$ cat src/rtl/execute_mul_sequencer.sv
// ---------------------------------------------------------------------------
// execute_mul_sequencer
//
// Multi-cycle controller for the LEGv8 MUL instruction in the execute stage.
// A MUL issued from ID/EX is accepted in IDLE. It is then computed by an
// iterative radix-2 shift-add loop, one multiplier bit per cycle. The pipeline
// is stalled for the whole loop. When the low WORD bits of the product are
// ready, done pulses for one cycle. Other opcodes are ignored and go through
// the single-cycle ALU path.
//
// Optional feature (compile-time macro MUL_EARLY_TERM_EN):
//   When it is defined, the loop also ends after any iteration that leaves the
//   shifted multiplier at zero. Results are the same; only the latency changes.
//
// Ports:
//   clk        in   1     rising-edge clock
//   rst_n      in   1     asynchronous reset, active-low
//   start      in   1     ID/EX holds a valid instruction this cycle
//   opcode     in   11    instruction opcode from ID/EX
//   operand_a  in   WORD  multiplicand (read_data1)
//   operand_b  in   WORD  multiplier (read_data2)
//   flush      in   1     pipeline flush; aborts any MUL in progress
//   stall      out  1     hold PC, IF/ID and ID/EX (combinational)
//   busy       out  1     sequencer not in IDLE
//   done       out  1     one-cycle pulse; product valid from the next cycle
//   product    out  WORD  low WORD bits of operand_a*operand_b
// ---------------------------------------------------------------------------
module execute_mul_sequencer #(
  parameter int          WORD       = 64,
  parameter logic [10:0] MUL_OPCODE = 11'h4D8,
  parameter int          CNT_W      = 7
) (
  input  logic            clk,
  input  logic            rst_n,
  input  logic            start,
  input  logic [10:0]     opcode,
  input  logic [WORD-1:0] operand_a,
  input  logic [WORD-1:0] operand_b,
  input  logic            flush,
  output logic            stall,
  output logic            busy,
  output logic            done,
  output logic [WORD-1:0] product
);

  typedef enum logic [1:0] {
    S_IDLE = 2'd0,
    S_RUN  = 2'd1,
    S_DONE = 2'd2
  } state_t;

  state_t            r_state;
  state_t            w_state_next;
  logic [WORD-1:0]   r_a;
  logic [WORD-1:0]   r_b;
  logic [WORD-1:0]   r_acc;
  logic [WORD-1:0]   r_product;
  logic [CNT_W-1:0]  r_cnt;

  logic              w_accept;
  logic              w_last_iter;
  logic [WORD-1:0]   w_b_shift;

  // Flush has priority over start, so a flushed MUL is never accepted.
  assign w_accept  = (r_state == S_IDLE) && start && (opcode == MUL_OPCODE) && !flush;
  assign w_b_shift = r_b >> 1;

  // End-of-loop detection: the counter reaches WORD on this iteration.
  // The early-term build also stops once no multiplier bits remain.
`ifdef MUL_EARLY_TERM_EN
  assign w_last_iter = (r_cnt == CNT_W'(WORD - 1)) || (w_b_shift == {WORD{1'b0}});
`else
  assign w_last_iter = (r_cnt == CNT_W'(WORD - 1));
`endif

  assign busy    = (r_state != S_IDLE);
  assign product = r_product;

  // FSM state register
  always_ff @(posedge clk or negedge rst_n) begin
    if (!rst_n) begin
      r_state <= S_IDLE;
    end else begin
      r_state <= w_state_next;
    end
  end

  // FSM next-state and combinational outputs; flush suppresses stall and done at once
  always_comb begin
    w_state_next = r_state;
    stall        = 1'b0;
    done         = 1'b0;
    case (r_state)
      S_IDLE: begin
        if (w_accept) begin
          w_state_next = S_RUN;
          stall        = 1'b1;
        end else begin
          w_state_next = S_IDLE;
        end
      end
      S_RUN: begin
        if (flush) begin
          w_state_next = S_IDLE;
        end else if (w_last_iter) begin
          w_state_next = S_DONE;
          stall        = 1'b1;
        end else begin
          w_state_next = S_RUN;
          stall        = 1'b1;
        end
      end
      S_DONE: begin
        w_state_next = S_IDLE;
        if (flush) begin
          done = 1'b0;
        end else begin
          done = 1'b1;
        end
      end
      default: begin
        w_state_next = S_IDLE;
      end
    endcase
  end

  // Shift-add datapath: load on accept, one multiplier bit per RUN cycle
  always_ff @(posedge clk or negedge rst_n) begin
    if (!rst_n) begin
      r_a   <= {WORD{1'b0}};
      r_b   <= {WORD{1'b0}};
      r_acc <= {WORD{1'b0}};
      r_cnt <= {CNT_W{1'b0}};
    end else if (w_accept) begin
      r_a   <= operand_a;
      r_b   <= operand_b;
      r_acc <= {WORD{1'b0}};
      r_cnt <= {CNT_W{1'b0}};
    end else if ((r_state == S_RUN) && !flush) begin
      // The carry out of the top bit is dropped: only the low half is kept.
      if (r_b[0]) begin
        r_acc <= r_acc + r_a;
      end else begin
        r_acc <= r_acc;
      end
      r_a   <= r_a << 1;
      r_b   <= w_b_shift;
      r_cnt <= r_cnt + CNT_W'(1);
    end else begin
      r_a   <= r_a;
      r_b   <= r_b;
      r_acc <= r_acc;
      r_cnt <= r_cnt;
    end
  end

  // Result register: updated only by a DONE cycle that is not flushed
  always_ff @(posedge clk or negedge rst_n) begin
    if (!rst_n) begin
      r_product <= {WORD{1'b0}};
    end else if ((r_state == S_DONE) && !flush) begin
      r_product <= r_acc;
    end else begin
      r_product <= r_product;
    end
  end

endmodule

$ cat config.mk
export PLATFORM = ihp-sg13g2
export DESIGN_NAME = execute_mul_sequencer
export DESIGN_NICKNAME = d
export VERILOG_FILES = /design/src/rtl/execute_mul_sequencer.sv
export SDC_FILE = /design/constraint.sdc
export NUM_CORES = 1
export LEC_CHECK = 0
export CORE_AREA = 25 25 339 342
export CTS_CLUSTER_DIAMETER = 120
export CTS_CLUSTER_SIZE = 4
export DETAILED_ROUTE_END_ITERATION = 12
export DIE_AREA = 0 0 364 367
export DONT_BUFFER_PORTS = 1
export HOLD_SLACK_MARGIN = 0.03
export PLACE_DENSITY_LB_ADDON = 0.3
export SLEW_MARGIN = 30
export SYNTH_ARGS = -nofsm -noshare
export SYNTH_HDL_FRONTEND = slang
export SYNTH_SLANG_ARGS = --single-unit
$ cat constraint.sdc
create_clock -name clk -period 4.4 [get_ports clk]
set_input_delay 0.44 -clock clk [delete_from_list [all_inputs] [get_ports clk]]
set_output_delay 0.44 -clock clk [all_outputs]
set_load 0.005 [all_outputs]
==> results by group, run 1 <==
Status
  – Status: finished, violations left
  – Failing checks: fanout limit

Timing
  – Post-Route Skew: 62.95 ps
  – RSZ-0062 raised after global routing: false
  – Max-fanout violation count: 1
  – Fin. max-slew vios: 0
  – Post-route minimum period: 2703 ps
  – Final setup vio count: 0
  – Fin crit share: 0.6143
  – Worst-margin pin slew: 606.7 ps
  – Slew margin rel.: 0.7581
  – Fmax: 370.0 MHz
  – Setup_tns: 0 ps
  – Final hold violations: 0
  – Setup ws final: 1697 ps

Power
  – Design Power: 7.757 mW
  – Max VDD drop: 3.719 mV
  – Pleak: 4279 nW
  – Pwr/cell area: 232.9 nW/um^2

Routing
  – Metal2 wire length: 34,010 um
  – Drt drc: 0
  – Avg WL per Cell: 34.11 um
  – Metal4 WL: 1329 um
  – Routed WL: 69,250 um
  – DRT antenna net count: 0
  – WL Metal3: 33,900 um
  – Drt pass-1 iters: 4
  – Vias per cell: 6.754
  – Iter 0 DRT Violations: 707
  – Vias: 13.71k

GRT
  – Number of global-route vias before repair: 14.00k
  – First-pass GRT wire length: 102,300 um
  – Pin count of the biggest net entering global routing: 266
  – Initial antenna violation count: 0
  – GRT Overall Usage: 0.06709
  – Congestion Overflow GR: 0

Final layout
  – Fill cell count: 6,319
  – Diode count: 0
  – Finished Core Util: 0.3387
  – Share of cells above drive strength 1: 0.06108
  – Most common cell after layout, fill and taps aside: o21ai_1
  – Commonest cells after routing, fill and taps aside: o21ai_1 (297), dfrbpq_1 (265), nand2_1 (199)
  – Area Growth Syn to Fin: 13.87%
  – Post-route cell area: 33,310 sq um
  – Nets: 2,160

Min path
  – Worst min path class: primary input to flip-flop
  – Hold Path Stages: 2
  – Hold EP: r_b[1]
  – Hold path startpoint: operand_b[1]

Floorplanning
  – Core area: 98,340 sq um
  – Initial core utilization: 0.2974
  – Die H: 367 um
  – Num rows: 83
  – Die W: 364 um
  – # IOs: 210
  – Die area: 133,600 sq um
  – Taps Inserted: 0

Clock network
  – CTS tree: built
  – Clock sinks: 265
  – Htree depth: 4
  – Maximum clock path buffer count: 3
  – Clock transition at path regs: 20 ps
  – CTS buffer count: 84
  – Clk Latency, worst-skew pair: 360 ps
  – Root buffer cell: buf_16
  – Post-CTS sizing: 0

Critical path
  – Crit-path max FO: 8
  – Critical path startpoint category: primary input
  – CP Class: primary input to output port
  – Data arrival time of the critical path: 2260 ps
  – Critical path capture point type: output port
  – Critical Path RT: 3960 ps
  – R2R setup slack: 1780 ps
  – Worst reg2reg path depth: 15
  – Worst r2r dst: r_acc[57]
  – Worst Setup SP: opcode[5]
  – Worst r2r src: r_a[17]

Placement
  – Routability cong.: 0.5512
  – DP Worst Slack: 1616 ps
  – Post-DP HPWL: 52,390 um
  – Placed cell areas: 28,450 sq um
  – # port buffers: 0

Logic synthesis
  – Yosys warnings: 1
  – Synth Register Bits: 265
  – Primary FF master, synth: dfrbpq_1
  – Syn Nets: 2,125
  – Mapped cell area: 29,250 sq um
  – Syn_area_per_cell: 14.76 sq um
  – Register area share after synthesis: 0.4439
  – Gate Count Post-Synth: 1,982
  – Library cells used by synthesis: 37

Flow run
  – Max_cap viols: 0
==> registers in the layout (all words and copies together), names as in the netlist <==
signal,count
r_state,2
r_a,64
r_cnt,7
product,64
r_acc,64
r_b,64
==> worst max path at each step <==
stage	endpoint	slack, ps	cells past startpoint
global route	stall	1320	9
finish	stall	1700	9
detailed placement	r_a[11]	1620	11
floorplan	r_acc[36]	2250	17
global placement	r_a[13]	1700	11
CTS	stall	1560	9
==> worst max-delay path, cell delays in order <==
cell	delay, ps
nor4_1	150
nand4_1	130
nor4_1	420
buf_1	270
buf_2	170
nor2_1	50
inv_1	150
buf_1	260
buf_1	230
==> synthesized netlist by cell type, drive strengths merged (19+ instances only) <==
master  number  area [sq um]
a21o        47         600.6
and2        88         800.2
nor2       103         758.4
nand3       48         435.5
dfrbpq     265         12980
nand2      202          1477
a22oi       84         911.3
or3         19         241.3
nor3        42         395.5
a21oi      161          1510
buf        234          1931
o21ai      297          2694
mux2        48         870.9
a221oi      26         377.4
xor2        20         290.3
inv        109         595.1
or2         27         244.9
xnor2       86          1248
==> metal layers <==
| metal | track usage | part of all wire | vias up |
|---|---|---|---|
| Metal1 | - | - | 7024 |
| Metal2 | 0.1520 | 0.49 | 6422 |
| Metal3 | 0.1191 | 0.49 | 261 |
| Metal4 | 0.0002223 | 0.019 | 3 |
| Metal5 | 0 | 0.00016 | - |
==> repair_timing <==
item,in CTS,in global routing
hold endpoints to repair,0,27
hold buffers,0,27
setup buffers,0,0
==> power breakdown <==
group          internal [mW]  total [mW]  switching [mW]
clock                   3.19        4.28            1.09
combinational         0.0807       0.180          0.0995
sequential              3.26        3.29          0.0359
total                   6.53        7.76            1.23
==> area by class of cell <==
class / count / area, sq um / area share
inverter: 109 / 595.1 / 0.01787
clock buffer: 97 / 4400 / 0.1321
multi-input combinational: 1374 / 13740 / 0.4126
timing repair buffer: 183 / 1575 / 0.04729
sequential: 265 / 12980 / 0.3898
clock inverter: 2 / 12.70 / 0.0003813
==> metrics by stage <==
stage / instances / hold WS [ps]
after floorplan: 1982 / 253.8
after global placement: 1904 / 277.2
after detailed placement: 1904 / 271.1
after CTS: 2003 / 145.3
after global routing: 2030 / 35.67
final: 2030 / 207.4
==> kinds of logic after synthesis <==
| kind of cell | after synthesis | share of synthesized area |
|---|---|---|
| buffers and inverters | 343 | 0.08636 |
| AO/OA/AOI/OAI | 615 | 0.2084 |
| XOR/XNOR | 106 | 0.05261 |
| AND/OR/NAND/NOR | 605 | 0.1790 |
| multiplexers | 48 | 0.02978 |
| flip-flops | 265 | 0.4439 |
No activity file was read; power rests on OpenSTA's default activity.
==> run 2: changes to the inputs <==
clock period = 2.81 ns   (was 4.4 ns; I/O delays follow)
==> run 2 against run 1 <==
  * The run still ends with fanout limit unresolved
  * Clock-buffer cell count did not move
  * Combinational power increased by 86%
  * Hold slack got worse by 120 ps
  * Highest routed layer unchanged
==> results by group, run 2 (synthesis gave the netlist of run 1 again) <==
Placement
  – DP Worst Slack: 185.2 ps (-1430 ps)
  – Post-DP HPWL: 52,250 um (-0.27%)
  – Routability cong.: 0.5440 (-1.3%)
  – # port buffers: 0 (unchanged)

Critical path
  – CP Buf/Inv Count: 0 (-5)
  – CP Class: flip-flop to flip-flop
  – Worst Setup SP: r_a[31]
  – Critical Path RT: 3020 ps (-940 ps)
  – Critical-path top delay cell: nor4_1
  – Worst r2r src: r_a[31]
  – CP max stage delay: 330 ps (-90 ps)
  – Delay-heaviest family, CP: simple AND/OR/NAND/NOR gates
  – Crit-path max FO: 8 (unchanged)
  – Critical path startpoint category: flip-flop
  – Critical path cell sequence: xnor2_1, nor4_1, nand2_2, nor4_2, and3_1, and2_2, nor3_1, o21ai_1, a21o_1, a221oi_1, a21o_1, xnor2_1, a21o_1, mux2_1
  – Cell mode on critical path: a21o_1
  – Critical path capture point type: flip-flop
  – Data arrival time of the critical path: 2830 ps (+570 ps)

Clock network
  – Root buffer cell: buf_16
  – Clock sinks: 265 (unchanged)
  – Htree depth: 4 (unchanged)
  – CTS buffer count: 84 (unchanged)
  – Clock transition at path regs: 20 ps (about the same)
  – Clk Latency, worst-skew pair: 330 ps (-30 ps)
  – CTS tree: built
  – Maximum clock path buffer count: 3 (unchanged)

Routing
  – Drt drc: 0 (unchanged)
  – Routed WL: 70,230 um (+1.4%)
  – Metal4 WL: 1435 um (+8.0%)
  – Iter 0 DRT Violations: 744 (+5.2%)
  – Metal2 wire length: 34,550 um (+1.6%)
  – Drt pass-1 iters: 5 (+1)
  – DRT antenna net count: 0 (unchanged)
  – Avg WL per Cell: 33.35 um (-2.2%)
  – Vias per cell: 6.656 (-1.4%)
  – Vias: 14.02k (+2.2%)
  – WL Metal3: 34,230 um (+0.95%)

Min path
  – Worst min path class: primary input to flip-flop
  – Hold path startpoint: operand_a[62]

Final layout
  – Commonest cells after routing, fill and taps aside: o21ai_1 (297), dfrbpq_1 (265), nand2_1 (199)
  – Most common cell after layout, fill and taps aside: o21ai_1
  – Share of cells above drive strength 1: 0.06363 (+0.002544)
  – Area Growth Syn to Fin: 17.81%
  – Fill cell count: 6,267 (-0.82%)
  – Diode count: 0 (unchanged)
  – Nets: 2,236 (+3.5%)

Power
  – Max VDD drop: 10.60 mV (+190%)
  – Pleak: 4228 nW (-1.2%)
  – Design Power: 12.22 mW (+58%)
  – Pwr/cell area: 354.7 nW/um^2 (+52%)

Timing
  – Final hold violations: 0 (unchanged)
  – Fin crit share: 0.9318
  – Max-fanout violation count: 1 (unchanged)
  – Fmax: 381.9 MHz
  – Setup ws final: 191.5 ps (-1505 ps)
  – Setup_tns: 0 ps (unchanged)
  – RSZ-0062 raised after global routing: false
  – Slew margin rel.: 0.8042 (+0.04615)
  – Post-Route Skew: 12.25 ps (-50.70 ps)
  – Final setup vio count: 0 (unchanged)
  – Worst-margin pin slew: 490.9 ps (-115.7 ps)
  – Post-route minimum period: 2618 ps
  – Fin. max-slew vios: 0 (unchanged)

Floorplanning
  – Die H: 367 um (unchanged)
  – Die area: 133,600 sq um (unchanged)
  – Die W: 364 um (unchanged)
  – Taps Inserted: 0 (unchanged)
  – # IOs: 210 (unchanged)
  – Core area: 98,340 sq um (unchanged)
  – Initial core utilization: 0.2974 (unchanged)
  – Num rows: 83 (unchanged)

GRT
  – Initial antenna violation count: 0 (unchanged)
  – Congestion Overflow GR: 0 (unchanged)
  – First-pass GRT wire length: 104,000 um (+1.7%)
  – GRT Overall Usage: 0.06796 (+0.0008732)
  – Pin count of the biggest net entering global routing: 266 (unchanged)
  – Number of global-route vias before repair: 14.21k (+1.5%)

Status
  – Status: finished, violations left
  – Failing checks: fanout limit

Flow run
  – Max_cap viols: 0 (unchanged)
-- run 2: cell types whose count changed in the layout (fill, tap and decap cells not counted), sizes merged --
cell and change:
dlygate4sd3 +63, buf +13
-- run 2: metal layers --
layer / GRT usage / vias to the layer above / part of all wire
Metal5: 0 / - / 0.00024
Metal2: 0.1537 / 6598 / 0.49
Metal1: - / 7180 / -
Metal4: 0.0007303 / 2 / 0.020
Metal3: 0.1204 / 238 / 0.49
-- run 2: per-stage QoR --
stage	util	std cells	hold WS (ps)	instance area, sq um
6_report	0.3504	2106	86.02	34460
5_1_grt	0.3504	2106	31.75	34460
4_1_cts	0.3481	2091	30.64	34230
3_5_place_dp	0.2904	1915	277.6	28560
3_3_place_gp	0.2904	1915	271.7	28560
2_1_floorplan	-	1982	253.8	29250
-- run 2: power by group --
part           switching (mW)  total [mW]  internal [mW]
clock                    1.74        6.73           4.99
sequential             0.0548        5.16           5.10
combinational           0.160       0.334          0.174
-- run 2: final cells by class --
cell class | count | area [sq um] | area share
multi-input cells | 1374 | 13740 | 0.3988
repair buffers | 259 | 2725 | 0.07909
clock buffers | 97 | 4400 | 0.1277
inverters | 109 | 595.1 | 0.01727
flip-flops and latches | 265 | 12980 | 0.3768
clock inverters | 2 | 12.70 | 0.0003686
-- run 2: final timing paths --
path	to	slack (ps)	depth (start not counted)
setup / recovery	r_acc[44]	190	14
hold / removal	r_a[62]	90	2
setup reg to reg	r_acc[44]	190	14
hold reg to reg	r_state[1]	290	1
max in group asynchronous	r_a[10]	2460	0
min in group asynchronous	r_b[4]	120	0
-- run 2: timing repair --
action,CTS,global route
hold endpoints to repair,77,13
hold buffers,77,13
endpoints found under the setup margin,0,2
gates resized for setup,0,1
setup buffers,0,2
==> run 3: changes to the inputs <==
CTS_BUF_LIST = sg13g2_buf_4 sg13g2_buf_8   (was default)
==> run 3 against run 2 <==
  * Via count rose by 0.41%
  * Die area did not move
  * Register-to-register slack got worse by 20 ps
  * Routed wire length fell by 0.16%
  * The flow still finishes with violations (fanout limit)
  * Sequential power barely moved
==> results by group, run 3 (synthesis gave the netlist of run 1 again) <==
Routing
  – Drt drc: 0 (unchanged)
  – Vias: 14.08k (+0.41%)
  – Vias per cell: 6.578 (-1.2%)
  – Routed WL: 70,120 um (-0.16%)
  – Avg WL per Cell: 32.76 um (-1.7%)
  – Drt pass-1 iters: 5 (unchanged)
  – WL Metal3: 34,150 um (-0.23%)
  – Top routing layer used: Metal5
  – Metal4 WL: 1221 um (-15%)
  – Metal2 wire length: 34,730 um (+0.51%)
  – DRT antenna net count: 0 (unchanged)
  – Iter 0 DRT Violations: 770 (+3.5%)

Timing
  – Slew margin rel.: 0.7986 (-0.005595)
  – Setup_tns: 0 ps (unchanged)
  – Post-route minimum period: 2641 ps (+22.52 ps)
  – Fin. max-slew vios: 0 (unchanged)
  – Fmax: 378.6 MHz (-0.85%)
  – Final hold violations: 0 (unchanged)
  – Fin crit share: 0.9399 (+0.008014)
  – Post-Route Skew: 13.59 ps (+1.340 ps)
  – Max-fanout violation count: 1 (unchanged)
  – Setup ws final: 169.0 ps (-22.52 ps)
  – Worst-margin pin slew: 505.0 ps (+14.03 ps)
  – RSZ-0062 raised after global routing: false
  – Final setup vio count: 0 (unchanged)

Power
  – Clock Power Share: 0.410 (-0.141)
  – Max VDD drop: 6.947 mV (-34%)
  – Pwr/cell area: 284.3 nW/um^2 (-20%)
  – Sequential Power Share: 0.551 (+0.129)
  – Share of total power in combinational logic: 0.039 (+0.012)
  – Pleak: 4267 nW (+0.93%)
  – Internal cell power: 7.814 mW (-24%)
  – Sw Ratio: 0.1641 (+0.004453)
  – Switch Pwr: 1.535 mW (-21%)

Critical path
  – CP max stage delay: 330 ps (about the same)
  – Worst r2r dst: r_acc[44]
  – CP Class: flip-flop to flip-flop
  – Worst r2r src: r_a[31]
  – Critical path capture point type: flip-flop
  – R2R setup slack: 170 ps (-20 ps)
  – Worst reg2reg path depth: 14 (unchanged)
  – Critical path startpoint category: flip-flop
  – Worst Setup SP: r_a[31]
  – Crit-path max FO: 8 (unchanged)
  – Critical Path RT: 3060 ps (+40 ps)
  – Data arrival time of the critical path: 2890 ps (+60 ps)
  – Critical path cell sequence: xnor2_1, nor4_1, nand2_2, nor4_2, and3_1, and2_2, nor3_1, o21ai_1, a21o_1, a221oi_1, a21o_1, xnor2_1, a21o_1, mux2_1
  – Critical-path top delay cell: nor4_1
  – Cell mode on critical path: a21o_1
  – CP Capture Point: r_acc[44]

Floorplanning
  – Core area: 98,340 sq um (unchanged)
  – Num rows: 83 (unchanged)
  – Die H: 367 um (unchanged)
  – # IOs: 210 (unchanged)
  – Die area: 133,600 sq um (unchanged)
  – Taps Inserted: 0 (unchanged)
  – Die W: 364 um (unchanged)
  – Initial core utilization: 0.2974 (unchanged)

Final layout
  – Most common cell after layout, fill and taps aside: o21ai_1
  – Finished Core Util: 0.3345 (-0.01585)
  – Commonest cells after routing, fill and taps aside: o21ai_1 (297), dfrbpq_1 (265), nand2_1 (199)
  – Nets: 2,270 (+1.5%)
  – Diode count: 0 (unchanged)
  – Area Growth Syn to Fin: 12.48%
  – Share of cells above drive strength 1: 0.06215 (-0.001478)

Status
  – Failing checks: fanout limit
  – Status: finished, violations left

Clock network
  – Root buffer cell: buf_8
  – CTS tree: built
  – Clock transition at path regs: 30 ps (about the same)
  – Maximum clock path buffer count: 3 (unchanged)
  – Htree depth: 4 (unchanged)
  – Clock sinks: 265 (unchanged)
  – Clk Latency, worst-skew pair: 370 ps (+40 ps)
  – CTS buffer count: 84 (unchanged)

GRT
  – Initial antenna violation count: 0 (unchanged)
  – Number of global-route vias before repair: 14.40k (+1.3%)
  – GRT Overall Usage: 0.06761 (-0.0003521)
  – First-pass GRT wire length: 104,000 um (about the same)
  – Congestion Overflow GR: 0 (unchanged)
  – Pin count of the biggest net entering global routing: 266 (unchanged)

Flow run
  – Max_cap viols: 0 (unchanged)

Min path
  – Worst min path class: primary input to asynchronous set/reset pin

Placement
  – Post-DP HPWL: 52,250 um (unchanged)
  – Routability cong.: 0.5440 (unchanged)
  – # port buffers: 0 (unchanged)
  – DP Worst Slack: 185.2 ps (unchanged)
==> run 3: cell types whose count changed in the layout (fill, tap and decap cells not counted) <==
cell / change
buf_8: +97
buf_16: -97
or3_1: +1
or3_2: -1
dlygate4sd3_1: +34
==> run 3: metrics by stage <==
step | instances | hold WS [ps] | cell area, sq um | power [mW]
3_5_place_dp | 1915 | 277.6 | 28560 | 5.442
2_1_floorplan | 1982 | 253.8 | 29250 | 5.406
4_1_cts | 2133 | 31.33 | 32800 | 9.406
3_3_place_gp | 1915 | 271.7 | 28560 | 5.438
6_report | 2140 | 76.74 | 32900 | 9.353
5_1_grt | 2140 | 30.44 | 32900 | 9.639
==> run 3: worst min path at each step <==
stage / startpoint / endpoint / slack [ps] / depth (start not counted)
after floorplan: r_cnt[6] / r_state[1] / 250 / 1
after detailed placement: r_cnt[6] / r_state[1] / 280 / 1
after CTS: operand_a[9] / r_a[9] / 30 / 2
after global placement: r_cnt[6] / r_state[1] / 270 / 1
after global routing: operand_a[0] / r_a[0] / 30 / 2
final: rst_n / r_b[4] / 80 / 0
==> run 3: cell type report <==
type                       count  area (sq um)
fill                        6409         65440
multi-input combinational   1374         13740
sequential                   265         12980
timing repair buffer         293          3280
clock buffer                  97          2288
inverter                     109         595.1
clock inverter                 2         12.70
==> run 3: repair_timing <==
item                                   CTS  global route
endpoints found under the hold margin  119             5
resized for setup                        0             0
hold buffers                           119             5
setup endpoints to repair                0             2
setup buffers                            0             2
==> run 3: routing by layer <==
| metal | global-route usage | vias to the layer above |
|---|---|---|
| Metal1 | - | 7249 |
| Metal2 | 0.1539 | 6619 |
| Metal3 | 0.1189 | 204 |
| Metal4 | 0.0008573 | 4 |
| Metal5 | 0 | - |
==> run 3: worst max-delay path: cells and delay by family, from the launching register on <==
family / cells / cell delay (ps)
AND/OR/NAND/NOR: 6 / 1160
AO/OA/AOI/OAI: 5 / 770
flip-flops: 1 / 270
XOR/XNOR: 2 / 220
multiplexers: 1 / 110
==> run 3: power by group through the flow <==
stage	registers, mW	logic, mW	clock network (mW)
global route	5.16	0.405	4.07
CTS	5.15	0.364	3.89
detailed placement	5.19	0.249	0
global placement	5.19	0.247	0
floorplan	5.14	0.262	0
finish	5.15	0.369	3.83
